==> config.mk <==
export PLATFORM = asap7
export DESIGN_NAME = scarv_soc_periph_arbiter
export DESIGN_NICKNAME = d
export VERILOG_FILES = /design/src/rtl/scarv_soc_periph_arbiter.sv
export SDC_FILE = /design/constraint.sdc
export NUM_CORES = 1
export LEC_CHECK = 0
export BUFFER_PORTS_ARGS = -buffer_cell BUFx2_ASAP7_75t_R
export CAP_MARGIN = 10
export CORE_UTILIZATION = 33
export CORNER = BC
export DETAILED_ROUTE_END_ITERATION = 6
export GPL_ROUTABILITY_DRIVEN = 0
export PLACE_DENSITY_LB_ADDON = 0.25
export SETUP_SLACK_MARGIN = 40.0
export SYNTH_ARGS = -nofsm -noshare
export SYNTH_HDL_FRONTEND = slang
export SYNTH_SLANG_ARGS = --single-unit
==> constraint.sdc <==
# times in ps, capacitances in fF
create_clock -name g_clk -period 270 [get_ports g_clk]
set_input_delay 54 -clock g_clk [delete_from_list [all_inputs] [get_ports g_clk]]
set_output_delay 54 -clock g_clk [all_outputs]
set_load 5 [all_outputs]
==> src/rtl/scarv_soc_periph_arbiter.sv <==
// Two-requester arbiter sharing one peripheral memif target, with an in-flight ID FIFO
// that routes in-order responses back. Define PERIPH_ARB_RR_EN for round-robin, else r0 priority.
module scarv_soc_periph_arbiter #(
    parameter int AW          = 32,
    parameter int DW          = 32,
    parameter int OUTSTANDING = 2
) (
    input  logic            g_clk,
    input  logic            g_reset,

    input  logic            r0_req,
    output logic            r0_gnt,
    input  logic            r0_wen,
    input  logic [DW/8-1:0] r0_strb,
    input  logic [AW-1:0]   r0_addr,
    input  logic [DW-1:0]   r0_wdata,
    input  logic            r0_recv,
    output logic            r0_ack,
    output logic            r0_error,
    output logic [DW-1:0]   r0_rdata,

    input  logic            r1_req,
    output logic            r1_gnt,
    input  logic            r1_wen,
    input  logic [DW/8-1:0] r1_strb,
    input  logic [AW-1:0]   r1_addr,
    input  logic [DW-1:0]   r1_wdata,
    input  logic            r1_recv,
    output logic            r1_ack,
    output logic            r1_error,
    output logic [DW-1:0]   r1_rdata,

    output logic            t_req,
    output logic            t_wen,
    output logic [DW/8-1:0] t_strb,
    output logic [AW-1:0]   t_addr,
    output logic [DW-1:0]   t_wdata,
    input  logic            t_gnt,
    output logic            t_recv,
    input  logic            t_ack,
    input  logic            t_error,
    input  logic [DW-1:0]   t_rdata,

    output logic            stray_rsp
);

    localparam int PW = (OUTSTANDING > 1) ? $clog2(OUTSTANDING) : 1;
    localparam int CW = $clog2(OUTSTANDING + 1);

    typedef enum logic {
        ST_IDLE,
        ST_HOLD
    } own_state_e;

    own_state_e       state_q, state_d;
    logic             hold_sel_q, hold_sel_d;
    logic [PW-1:0]    wr_ptr_q, wr_ptr_d;
    logic [PW-1:0]    rd_ptr_q, rd_ptr_d;
    logic [CW-1:0]    count_q, count_d;
    logic             stray_q, stray_d;
    logic [OUTSTANDING-1:0] id_mem_q;
`ifdef PERIPH_ARB_RR_EN
    logic             rr_last_q;
`endif

    logic sel;
    logic sel_req;
    logic fifo_full;
    logic fifo_empty;
    logic head;
    logic push;
    logic pop;

    function automatic logic [PW-1:0] ptr_inc(input logic [PW-1:0] p);
        return (p == PW'(OUTSTANDING - 1)) ? '0 : p + 1'b1;
    endfunction

    // Requester selection: a held owner stays put until granted or it withdraws.
    always_comb begin
        sel = 1'b0;
        if (state_q == ST_HOLD) begin
            sel = hold_sel_q;
        end else if (r0_req && r1_req) begin
`ifdef PERIPH_ARB_RR_EN
            sel = ~rr_last_q;
`else
            sel = 1'b0;
`endif
        end else if (r1_req) begin
            sel = 1'b1;
        end
    end

    assign sel_req    = sel ? r1_req : r0_req;
    assign fifo_empty = (count_q == '0);
    assign fifo_full  = (count_q == CW'(OUTSTANDING));

    assign t_req   = sel_req & ~fifo_full & ~g_reset;
    assign t_wen   = sel ? r1_wen   : r0_wen;
    assign t_strb  = sel ? r1_strb  : r0_strb;
    assign t_addr  = sel ? r1_addr  : r0_addr;
    assign t_wdata = sel ? r1_wdata : r0_wdata;

    assign push   = t_req & t_gnt;
    assign r0_gnt = push & ~sel;
    assign r1_gnt = push & sel;

    always_comb begin
        state_d    = state_q;
        hold_sel_d = hold_sel_q;
        case (state_q)
            ST_IDLE: begin
                if (t_req && !t_gnt) begin
                    state_d    = ST_HOLD;
                    hold_sel_d = sel;
                end
            end
            ST_HOLD: begin
                if (!sel_req || push) begin
                    state_d = ST_IDLE;
                end
            end
            default: state_d = ST_IDLE;
        endcase
    end

    // Response routing follows the oldest outstanding ID.
    assign head   = id_mem_q[rd_ptr_q];
    assign t_recv = ~fifo_empty & (head ? r1_recv : r0_recv);
    assign pop    = t_ack & t_recv;

    assign r0_ack   = t_ack   & ~fifo_empty & ~head;
    assign r1_ack   = t_ack   & ~fifo_empty &  head;
    assign r0_error = t_error & ~fifo_empty & ~head;
    assign r1_error = t_error & ~fifo_empty &  head;
    assign r0_rdata = (~fifo_empty & ~head) ? t_rdata : '0;
    assign r1_rdata = (~fifo_empty &  head) ? t_rdata : '0;

    assign stray_d   = t_ack & fifo_empty;
    assign stray_rsp = stray_q;

    always_comb begin
        wr_ptr_d = push ? ptr_inc(wr_ptr_q) : wr_ptr_q;
        rd_ptr_d = pop  ? ptr_inc(rd_ptr_q) : rd_ptr_q;
        count_d  = count_q;
        case ({push, pop})
            2'b10:   count_d = count_q + CW'(1);
            2'b01:   count_d = count_q - CW'(1);
            default: count_d = count_q;
        endcase
    end

    always_ff @(posedge g_clk or posedge g_reset) begin
        if (g_reset) begin
            state_q    <= ST_IDLE;
            hold_sel_q <= 1'b0;
            wr_ptr_q   <= '0;
            rd_ptr_q   <= '0;
            count_q    <= '0;
            stray_q    <= 1'b0;
`ifdef PERIPH_ARB_RR_EN
            rr_last_q  <= 1'b1;
`endif
        end else begin
            state_q    <= state_d;
            hold_sel_q <= hold_sel_d;
            wr_ptr_q   <= wr_ptr_d;
            rd_ptr_q   <= rd_ptr_d;
            count_q    <= count_d;
            stray_q    <= stray_d;
`ifdef PERIPH_ARB_RR_EN
            if (push) begin
                rr_last_q <= sel;
            end
`endif
        end
    end

    // ID storage needs no reset: entries are only read while counted as valid.
    always_ff @(posedge g_clk) begin
        if (push) begin
            id_mem_q[wr_ptr_q] <= sel;
        end
    end

endmodule

==> results.json, run 1 <==
{
  "worst-setup-path-type": "reg2out",
  "synth_seq_cells": 9,
  "fin_crit_ps": 255,
  "first_pass_iters": 6,
  "yosys_warnings": 1,
  "cp_max_fo": 7,
  "syn_area_um2": 28.0,
  "drt-total-wl_um": 1760,
  "slew_headroom_pct": 82.8,
  "start_util_pct": 34.4,
  "critPathArrivalTime_ps": 201,
  "rsz0062_at_grt": "yes",
  "pre_cts_ws_ps": 12.8,
  "fp.coreArea_um2": 81.3,
  "fin_setup_tns_ps": 0,
  "path_clk_slew_ps": 13,
  "drive_gt1_share_pct": 76.5,
  "synth_compound_area_share_pct": 27.5,
  "post-route-period-util_pct": 94.3,
  "hold_class": "in2async",
  "ys_seq_area_share_pct": 11.6,
  "synth_comb_area_leader": "simple AND/OR/NAND/NOR gates",
  "die_height_um": 11.2,
  "ant_nets": 0,
  "diodes": 0,
  "synthFlopType": "DFFASRHQNx1",
  "ir_drop_mv": 13.4,
  "p_total_mw": 2.67,
  "hold_violations": 0,
  "crit_path_start": "state_q",
  "rr_endpoint": "count_q[0]",
  "grt_max_degree": 63,
  "overflow": 0,
  "avgRoutedWirePerCell_um": 2.50,
  "worst_slew_pin_slew_ps": 54.9,
  "end_kind": "output port",
  "powerDensity_nw_per_um2": 41200,
  "grt.total_usage_pct": 14.7,
  "viasPerCell": 6.49,
  "synthTopCellsByArea": "AND2x2 (33%), AO21x1 (23%), AND3x1 (12%)",
  "r2r_setup_slack_ps": 54,
  "crit_end": "t_wdata[5]",
  "grt_pass1_wl_um": 2320,
  "cp-start-kind": "register",
  "io_buffers": 320,
  "vias": 4578,
  "dp_hpwl_um": 1230,
  "drcViolationCount": 0,
  "max_cap_viol_count": 0,
  "fmax_mhz": 3930,
  "die_w_um": 11.2,
  "setup_viol": 0,
  "cts_root_buffer": "BUFx2",
  "dieArea_um2": 126,
  "p_leak_nw": 49.6,
  "async_reset_ff_share_pct": 77.8,
  "cts_buffer_depth": 2,
  "netlist.area_leader.share_pct": 32.6,
  "fin_nets": 819,
  "synth_top_cell_by_area": "AND2x2",
  "syn_to_final_growth_pct": 132,
  "outcome": "finished clean",
  "synthSimpleGateAreaFrac_pct": 49.5,
  "cp.required_ps": 216,
  "synthAdderAreaFrac_pct": 0,
  "io_pins": 321,
  "clock_latency_ps": 28,
  "worst_slack_ps": 15.3,
  "drt_iter0_drc": 64,
  "ff2ff_path_depth": 8,
  "first_global_vias": 4470,
  "rows": 33,
  "synthDistinctLibCells": 27,
  "netlist_instances": 289,
  "cts_tree": "done",
  "drv_slew": 0,
  "reg2reg_from": "rd_ptr_q",
  "synth.most_common_cell": "AND2x2",
  "ctsHtreeMaxLevel": 1,
  "syn_area_per_cell_um2": 0.0967,
  "synth_xor_area_share_pct": 3.03,
  "synth_common_cells": "AND2x2 (104), AO21x1 (73), AND3x1 (37), BUFx2 (21), INVx1 (8)",
  "skew_ps": 1.80,
  "cts_num_sinks": 9,
  "cts_buffers": 3
}
==> stage by stage <==
step	cell area [um2]	utilization [%]	std cells	hold WS, ps
floorplan	28.2	-	295	36.6
global placement	52.5	64.6	665	37.5
detailed placement	52.5	64.6	665	37.9
CTS	59.7	73.5	699	35.5
global route	64.8	79.7	705	36.1
finish	64.8	79.7	705	35.3
==> routing by layer <==
layer | global-route usage, % | wire (um) | vias up
M6 | 0 | 0 | 2
M7 | 0.377 | 4 | -
M2 | 24.6 | 437 | 2158
M3 | 28.5 | 762 | 551
M1 | - | - | 1675
M5 | 7.86 | 194 | 4
M4 | 11.3 | 359 | 188
==> where the power goes <==
group | internal (mW) | switching [mW]
registers | 0.0885 | 0.0301
clock network | 0.0196 | 0.0171
logic | 1.25 | 1.26
==> area by class of cell <==
| type | count | area [um2] |
|---|---|---|
| repair buffers | 357 | 31.9 |
| multi-input cells | 252 | 26.6 |
| fillers | 367 | 16.5 |
| flip-flops and latches | 9 | 3.24 |
| well taps | 66 | 1.92 |
| inverters | 10 | 0.510 |
| tie cells | 7 | 0.306 |
| clock buffers | 4 | 0.292 |
==> cells by family (layout without fill, tap and decap cells) <==
kind of cell,Yosys count,count (layout)
buffers and inverters,34,371
other,1,7
AOI/OAI and AO/OA,84,91
and+or+nand+nor,156,156
DFF,9,9
xor gates and xnor gates,5,5
==> registers in the layout (all words and copies together) (netlist names) <==
register    cells
count_q         2
hold_sel_q      1
id_mem_q        2
stray_rsp       1
rd_ptr_q        1
wr_ptr_q        1
state_q         1
==> cell usage in the layout (no fill, tap or decap), drive strengths merged, types with 2 or more instances in the layout <==
| master | instances |
|---|---|
| TIEHI | 7 |
| AND3 | 37 |
| NAND2 | 5 |
| AND2 | 105 |
| OR3 | 4 |
| DFFASRHQN | 7 |
| OA21 | 3 |
| DFFHQN | 2 |
| NOR2 | 2 |
| BUF | 361 |
| AO21 | 74 |
| OA211 | 9 |
| INV | 10 |
| AOI21 | 2 |
| XNOR2 | 4 |
==> critical path, cell delays in order, from the launching register on <==
cell,delay (ps)
DFFASRHQNx1,44
BUFx3,17
INVx3,7
AO21x2,28
BUFx4f,21
AND2x2,15
AO21x1,16
BUFx2,20
==> how the worst min path moves through the flow <==
| stage | from | to | slack [ps] | cells past startpoint |
|---|---|---|---|---|
| 4_1_cts | g_reset | wr_ptr_q | 35 | 2 |
| 3_3_place_gp | id_mem_q[0] | id_mem_q[0] | 38 | 1 |
| 6_report | g_reset | wr_ptr_q | 35 | 2 |
| 2_1_floorplan | id_mem_q[0] | id_mem_q[0] | 37 | 1 |
| 5_1_grt | g_reset | count_q[0] | 36 | 2 |
| 3_5_place_dp | id_mem_q[0] | id_mem_q[0] | 38 | 1 |
==> what timing repair did <==
| action | CTS | global route |
|---|---|---|
| endpoints found under the setup margin | 141 | 141 |
| hold buffers | 0 | 0 |
| pin swaps | 41 | 43 |
| setup buffers | 14 | 5 |
| gates resized for setup | 152 | 140 |
| cloned | 16 | 1 |
No activity file was read; power rests on OpenSTA's default activity.
==> run 2, diff against run 1 <==
ABC_AREA = 1   (was unset)
CORE_UTILIZATION = 38   (was 33)
CTS_CLUSTER_DIAMETER = 10   (was unset)
clock period = 295 ps   (was 270 ps; I/O delays follow)
==> results.json, run 2 <==
{
  "clock_latency_ps": 29,
  "ys_seq_area_share_pct": 10.3,
  "cp.required_ps": 236,
  "grt_pass1_wl_um": 2270,
  "cts_buffers": 3,
  "hold_class": "in2async",
  "layout_commonest_cell": "BUFx2",
  "synthTopCellsByArea": "NOR2x1 (21%), AO21x1 (20%), AND3x1 (20%)",
  "reg_top3": "count_q (2), id_mem_q (2)",
  "synthDistinctLibCells": 27,
  "synthFlopType": "DFFASRHQNx1",
  "vias": 4714,
  "drv_slew": 0,
  "overflow": 0,
  "avgRoutedWirePerCell_um": 2.18,
  "ff2ff_path_depth": 10,
  "cp_max_fo": 7,
  "post-route-period-util_pct": 88.7,
  "drt_iter0_drc": 126,
  "async_reset_ff_share_pct": 77.8,
  "p_total_mw": 1.54,
  "fp.coreArea_um2": 80.8,
  "synth_top_cell_by_area": "NOR2x1",
  "viasPerCell": 6.27,
  "io_buffers": 320,
  "critPathSlowestCell": "DFFASRHQNx1",
  "end_kind": "output port",
  "slowest_delay_ps": 44,
  "r2r_setup_slack_ps": 80,
  "die_w_um": 11.1,
  "max_cap_viol_count": 0,
  "pre_cts_ws_ps": 33.1,
  "dieArea_um2": 123,
  "rows": 33,
  "cts_root_buffer": "BUFx2",
  "slew_headroom_pct": 85.4,
  "hold_violations": 0,
  "yosys_warnings": 1,
  "ant_nets": 0,
  "cp.depth": 7,
  "fmax_mhz": 3820,
  "syn_area_per_cell_um2": 0.0911,
  "worst_slew_pin_slew_ps": 46.7,
  "first_pass_iters": 4,
  "drt-total-wl_um": 1640,
  "fin_nets": 866,
  "placed_area_um2": 55.6,
  "drcViolationCount": 0,
  "worst-setup-path-type": "reg2out",
  "path_clk_slew_ps": 14,
  "drive_gt1_share_pct": 56.3,
  "ctsHtreeMaxLevel": 1,
  "first_global_vias": 4395,
  "synth_common_cells": "NOR2x1 (77), AO21x1 (72), AND3x1 (71), INVx1 (46), BUFx2 (27)",
  "syn_to_final_growth_pct": 99.2,
  "ir_drop_mv": 9.09,
  "setup_viol": 0,
  "fin_area_um2": 62.8,
  "io_pins": 321,
  "p_leak_nw": 42.1,
  "grt.total_usage_pct": 14.5,
  "cts_num_sinks": 9,
  "cp_num_buf_inv": 4,
  "cts_buffer_depth": 2,
  "skew_ps": 2.43,
  "synth_seq_cells": 9,
  "netlist_instances": 346,
  "worst_slack_ps": 33.2,
  "diodes": 0,
  "die_height_um": 11.1,
  "cts_tree": "done",
  "cp-start-kind": "register",
  "powerDensity_nw_per_um2": 24500,
  "fin_crit_ps": 262,
  "cp_top_family": "buffers and inverters",
  "fin_setup_tns_ps": 0,
  "critPathArrivalTime_ps": 203,
  "start_util_pct": 39.0,
  "dp_hpwl_um": 1260,
  "path_cells": "INVx1 -> OR3x2 -> BUFx6f -> BUFx4f -> AND3x1 -> AO21x1 -> BUFx3",
  "grt_max_degree": 35,
  "most-common-layout-cells": "BUFx2 (240), BUFx3 (97), NOR2x1 (76), AND3x1 (71), AO21x1 (71)",
  "outcome": "finished clean",
  "syn_area_um2": 31.5,
  "netlist.area_leader.share_pct": 21.4,
  "rsz0062_at_grt": "yes",
  "synth.most_common_cell": "NOR2x1",
  "final_util_pct": 77.7
}
==> run 2: path summary, 6_finish.rpt <==
path / from / end
min in group g_clk: hold_sel_q / hold_sel_q
worst max register to register: state_q / count_q[1]
worst min-delay path: g_reset / wr_ptr_q
max in group asynchronous: g_reset / rd_ptr_q
worst max-delay path: state_q / t_addr[17]
worst min register to register: hold_sel_q / hold_sel_q
==> run 2: where the power goes <==
group | switching [mW] | leakage (nW) | internal (mW) | total [mW]
sequential | 0.0248 | 1.12 | 0.0772 | 0.102
combinational | 0.803 | 40.8 | 0.599 | 1.40
clock | 0.0156 | 0.174 | 0.0179 | 0.0336
==> run 2: layout make-up <==
class                      count  area (um2)
timing repair buffer         361        31.0
multi-input combinational    255        23.7
fill                         426        18.0
sequential                     9        3.24
inverter                      50        2.35
tap                           66        1.92
tie                            7       0.306
clock buffer                   4       0.292
==> run 2: cells by family (layout without fill, tap and decap cells) <==
group | Yosys count | after routing | synth area share, %
AOI/OAI and AO/OA | 83 | 83 | 24.2
xor gates and xnor gates | 5 | 5 | 2.64
buffers and inverters | 81 | 415 | 14.8
DFF | 9 | 9 | 10.3
other | 1 | 7 | 0.139
and+or+nand+nor | 167 | 167 | 48.0
==> run 2: worst register-to-register path, stage delays in order, from the launching register on <==
cell and delay, ps:
DFFASRHQNx1 44, BUFx3 19, NOR2x2 11, INVx5 12, NAND2x1 13, OAI21x1 18, NAND3x2 22, BUFx3 21
XOR2x1 22, NOR2x1 12, NOR2x1 8
==> run 2: stage by stage <==
step / hold WS [ps] / cells
after floorplan: 39.8 / 352
after global placement: 41.6 / 715
after detailed placement: 42.1 / 715
after CTS: 39.2 / 746
after global routing: 39.1 / 752
final: 38.8 / 752
==> run 2: what timing repair did <==
item / CTS / global route
endpoints found under the setup margin: 140 / 130
hold endpoints to repair: 0 / 0
hold buffers: 0 / 0
pin swaps: 6 / 46
setup buffers: 15 / 4
cloned: 12 / 2
gates resized for setup: 94 / 58
==> run 2: per-layer routing <==
metal | wire length [um] | share of wire [%] | vias up | global-route usage [%]
M2 | 434 | 26 | 2188 | 27.6
M3 | 676 | 41 | 548 | 25.9
M6 | 0 | 0 | 0 | 0
M7 | 0 | 0 | - | 0
M1 | - | - | 1783 | -
M5 | 192 | 12 | 2 | 8.70
M4 | 337 | 21 | 193 | 9.59
==> run 3, diff against run 2 <==
ABC_AREA = unset   (was 1)
CORE_UTILIZATION = 35   (was 38)
SKIP_LAST_GASP = 1   (was unset)
==> results.json, run 3 (synthesis results as in run 1) <==
{
  "reg2reg_from": "state_q",
  "drive_gt1_share_pct": 75.6,
  "hold_violations": 0,
  "post-route-period-util_pct": 89.2,
  "crit_top_cell": "BUFx3",
  "fp.coreArea_um2": 77.0,
  "io_buffers": 320,
  "drv_slew": 0,
  "ir_drop_mv": 8.44,
  "ant_nets": 0,
  "cts_tree": "done",
  "worst-setup-path-type": "in2out",
  "fin_setup_tns_ps": 0,
  "instances_no_fill": 696,
  "drt_iter0_drc": 114,
  "vias": 4343,
  "nFillCells": 397,
  "most-common-layout-cells": "BUFx2 (284), AND2x2 (74), AO21x1 (73), BUFx3 (53), AND3x1 (37)",
  "drcViolationCount": 0,
  "overflow": 0,
  "clock_latency_ps": 29,
  "powerDensity_nw_per_um2": 35800,
  "grt_max_degree": 49,
  "path_cells": "BUFx2 -> INVx2 -> OA21x2 -> BUFx3 -> AOI21x1 -> BUFx4 -> AO21x1 -> BUFx3",
  "layout_commonest_cell": "BUFx2",
  "first_pass_iters": 3,
  "p_leak_nw": 41.7,
  "cp_top_family": "buffers and inverters",
  "setup_viol": 0,
  "viasPerCell": 6.24,
  "cts_root_buffer": "BUFx2",
  "p_total_mw": 2.12,
  "start_util_pct": 36.3,
  "cts_buffer_depth": 2,
  "grt_pass1_wl_um": 2170,
  "critPathArrivalTime_ps": 204,
  "die_height_um": 10.9,
  "cp_num_buf_inv": 5,
  "drt-total-wl_um": 1540,
  "skew_ps": 1.65,
  "critPathSlowestCell": "BUFx4",
  "fmax_mhz": 3800,
  "io_pins": 321,
  "ctsHtreeMaxLevel": 1,
  "max_cap_viol_count": 0,
  "dieArea_um2": 120,
  "fin_crit_ps": 263,
  "worst_slew_pin_slew_ps": 44.2,
  "final_util_pct": 76.8,
  "m4_length_um": 312,
  "path_clk_slew_ps": 12,
  "diodes": 0,
  "grt.total_usage_pct": 14.1,
  "cts_buffers": 3,
  "placed_cells": 660,
  "cp_max_fo": 12,
  "slew_headroom_pct": 86.2,
  "end_kind": "output port",
  "wirelength_m2_um": 451,
  "cp-start-kind": "input pin",
  "slowest_delay_ps": 33,
  "syn_to_final_growth_pct": 111,
  "reg_top3": "count_q (2), id_mem_q (2)",
  "outcome": "finished clean",
  "die_w_um": 10.9,
  "crit_path_start": "r1_req",
  "cts_num_sinks": 9,
  "rsz0062_at_grt": "yes",
  "avgRoutedWirePerCell_um": 2.22,
  "first_global_vias": 4048,
  "min_from": "id_mem_q[0]",
  "cp.required_ps": 236,
  "dp_hpwl_um": 1190,
  "rows": 32,
  "wl_m3_um": 606,
  "hold_class": "reg2reg",
  "fin_nets": 812
}
-- run 3: cell count changes in the layout (fill, tap and decap cells not counted), moves of 5 or more --
cell     before  now
OA211x2       0    6
BUFx2       240  284
NOR2x1       76    2
BUFx12f      11    1
AND3x1       71   37
OAI21x1       6    1
AND2x4        0   31
INVx1        46    7
BUFx3        97   53
AND2x2        3   74
-- run 3: where the power goes --
part           switching, mW  internal (mW)
logic                   1.07          0.913
registers             0.0193         0.0809
clock network         0.0161         0.0179
-- run 3: worst paths after layout --
check / endpoint / slack, ps / cells after the start
setup reg to reg: hold_sel_q / 88 / 8
min in group asynchronous: count_q[1] / 41 / 2
max in group asynchronous: hold_sel_q / 244 / 2
hold / removal: id_mem_q[0] / 38 / 1
setup / recovery: t_addr[13] / 32 / 8
hold reg to reg: id_mem_q[0] / 38 / 1
-- run 3: area by class of cell --
type | count | area, um2 | share of cell area, %
inverter | 10 | 0.525 | 0.888
tap | 64 | 1.87 | 3.16
multi-input combinational | 250 | 24.7 | 41.8
clock buffer | 4 | 0.292 | 0.493
timing repair buffer | 352 | 28.2 | 47.7
sequential | 9 | 3.24 | 5.48
tie | 7 | 0.306 | 0.518
-- run 3: layer usage --
metal	part of all wire [%]	vias to the layer above	GRT usage, %
M1	-	1655	-
M2	29	2021	25.7
M3	39	499	24.7
M4	20	168	10.9
M5	11	0	8.90
M6	0	0	0
M7	0	-	0
-- run 3: what timing repair did --
action / in CTS / in global routing
setup endpoints to repair: 128 / 82
gates resized for setup: 88 / 29
cloned: 11 / 9
setup buffers: 10 / 2
hold buffers: 0 / 0
pin swaps: 3 / 3
-- run 3: stage by stage --
stage          hold slack (ps)  instance area [um2]  setup WS, ps
6_report                  38.0                 59.1          31.7
5_1_grt                   40.3                 59.1          27.0
4_1_cts                   37.9                 57.0          32.1
3_5_place_dp              37.8                 52.2          20.5
3_3_place_gp              37.4                 52.2          23.2
2_1_floorplan             36.6                 28.2          61.9
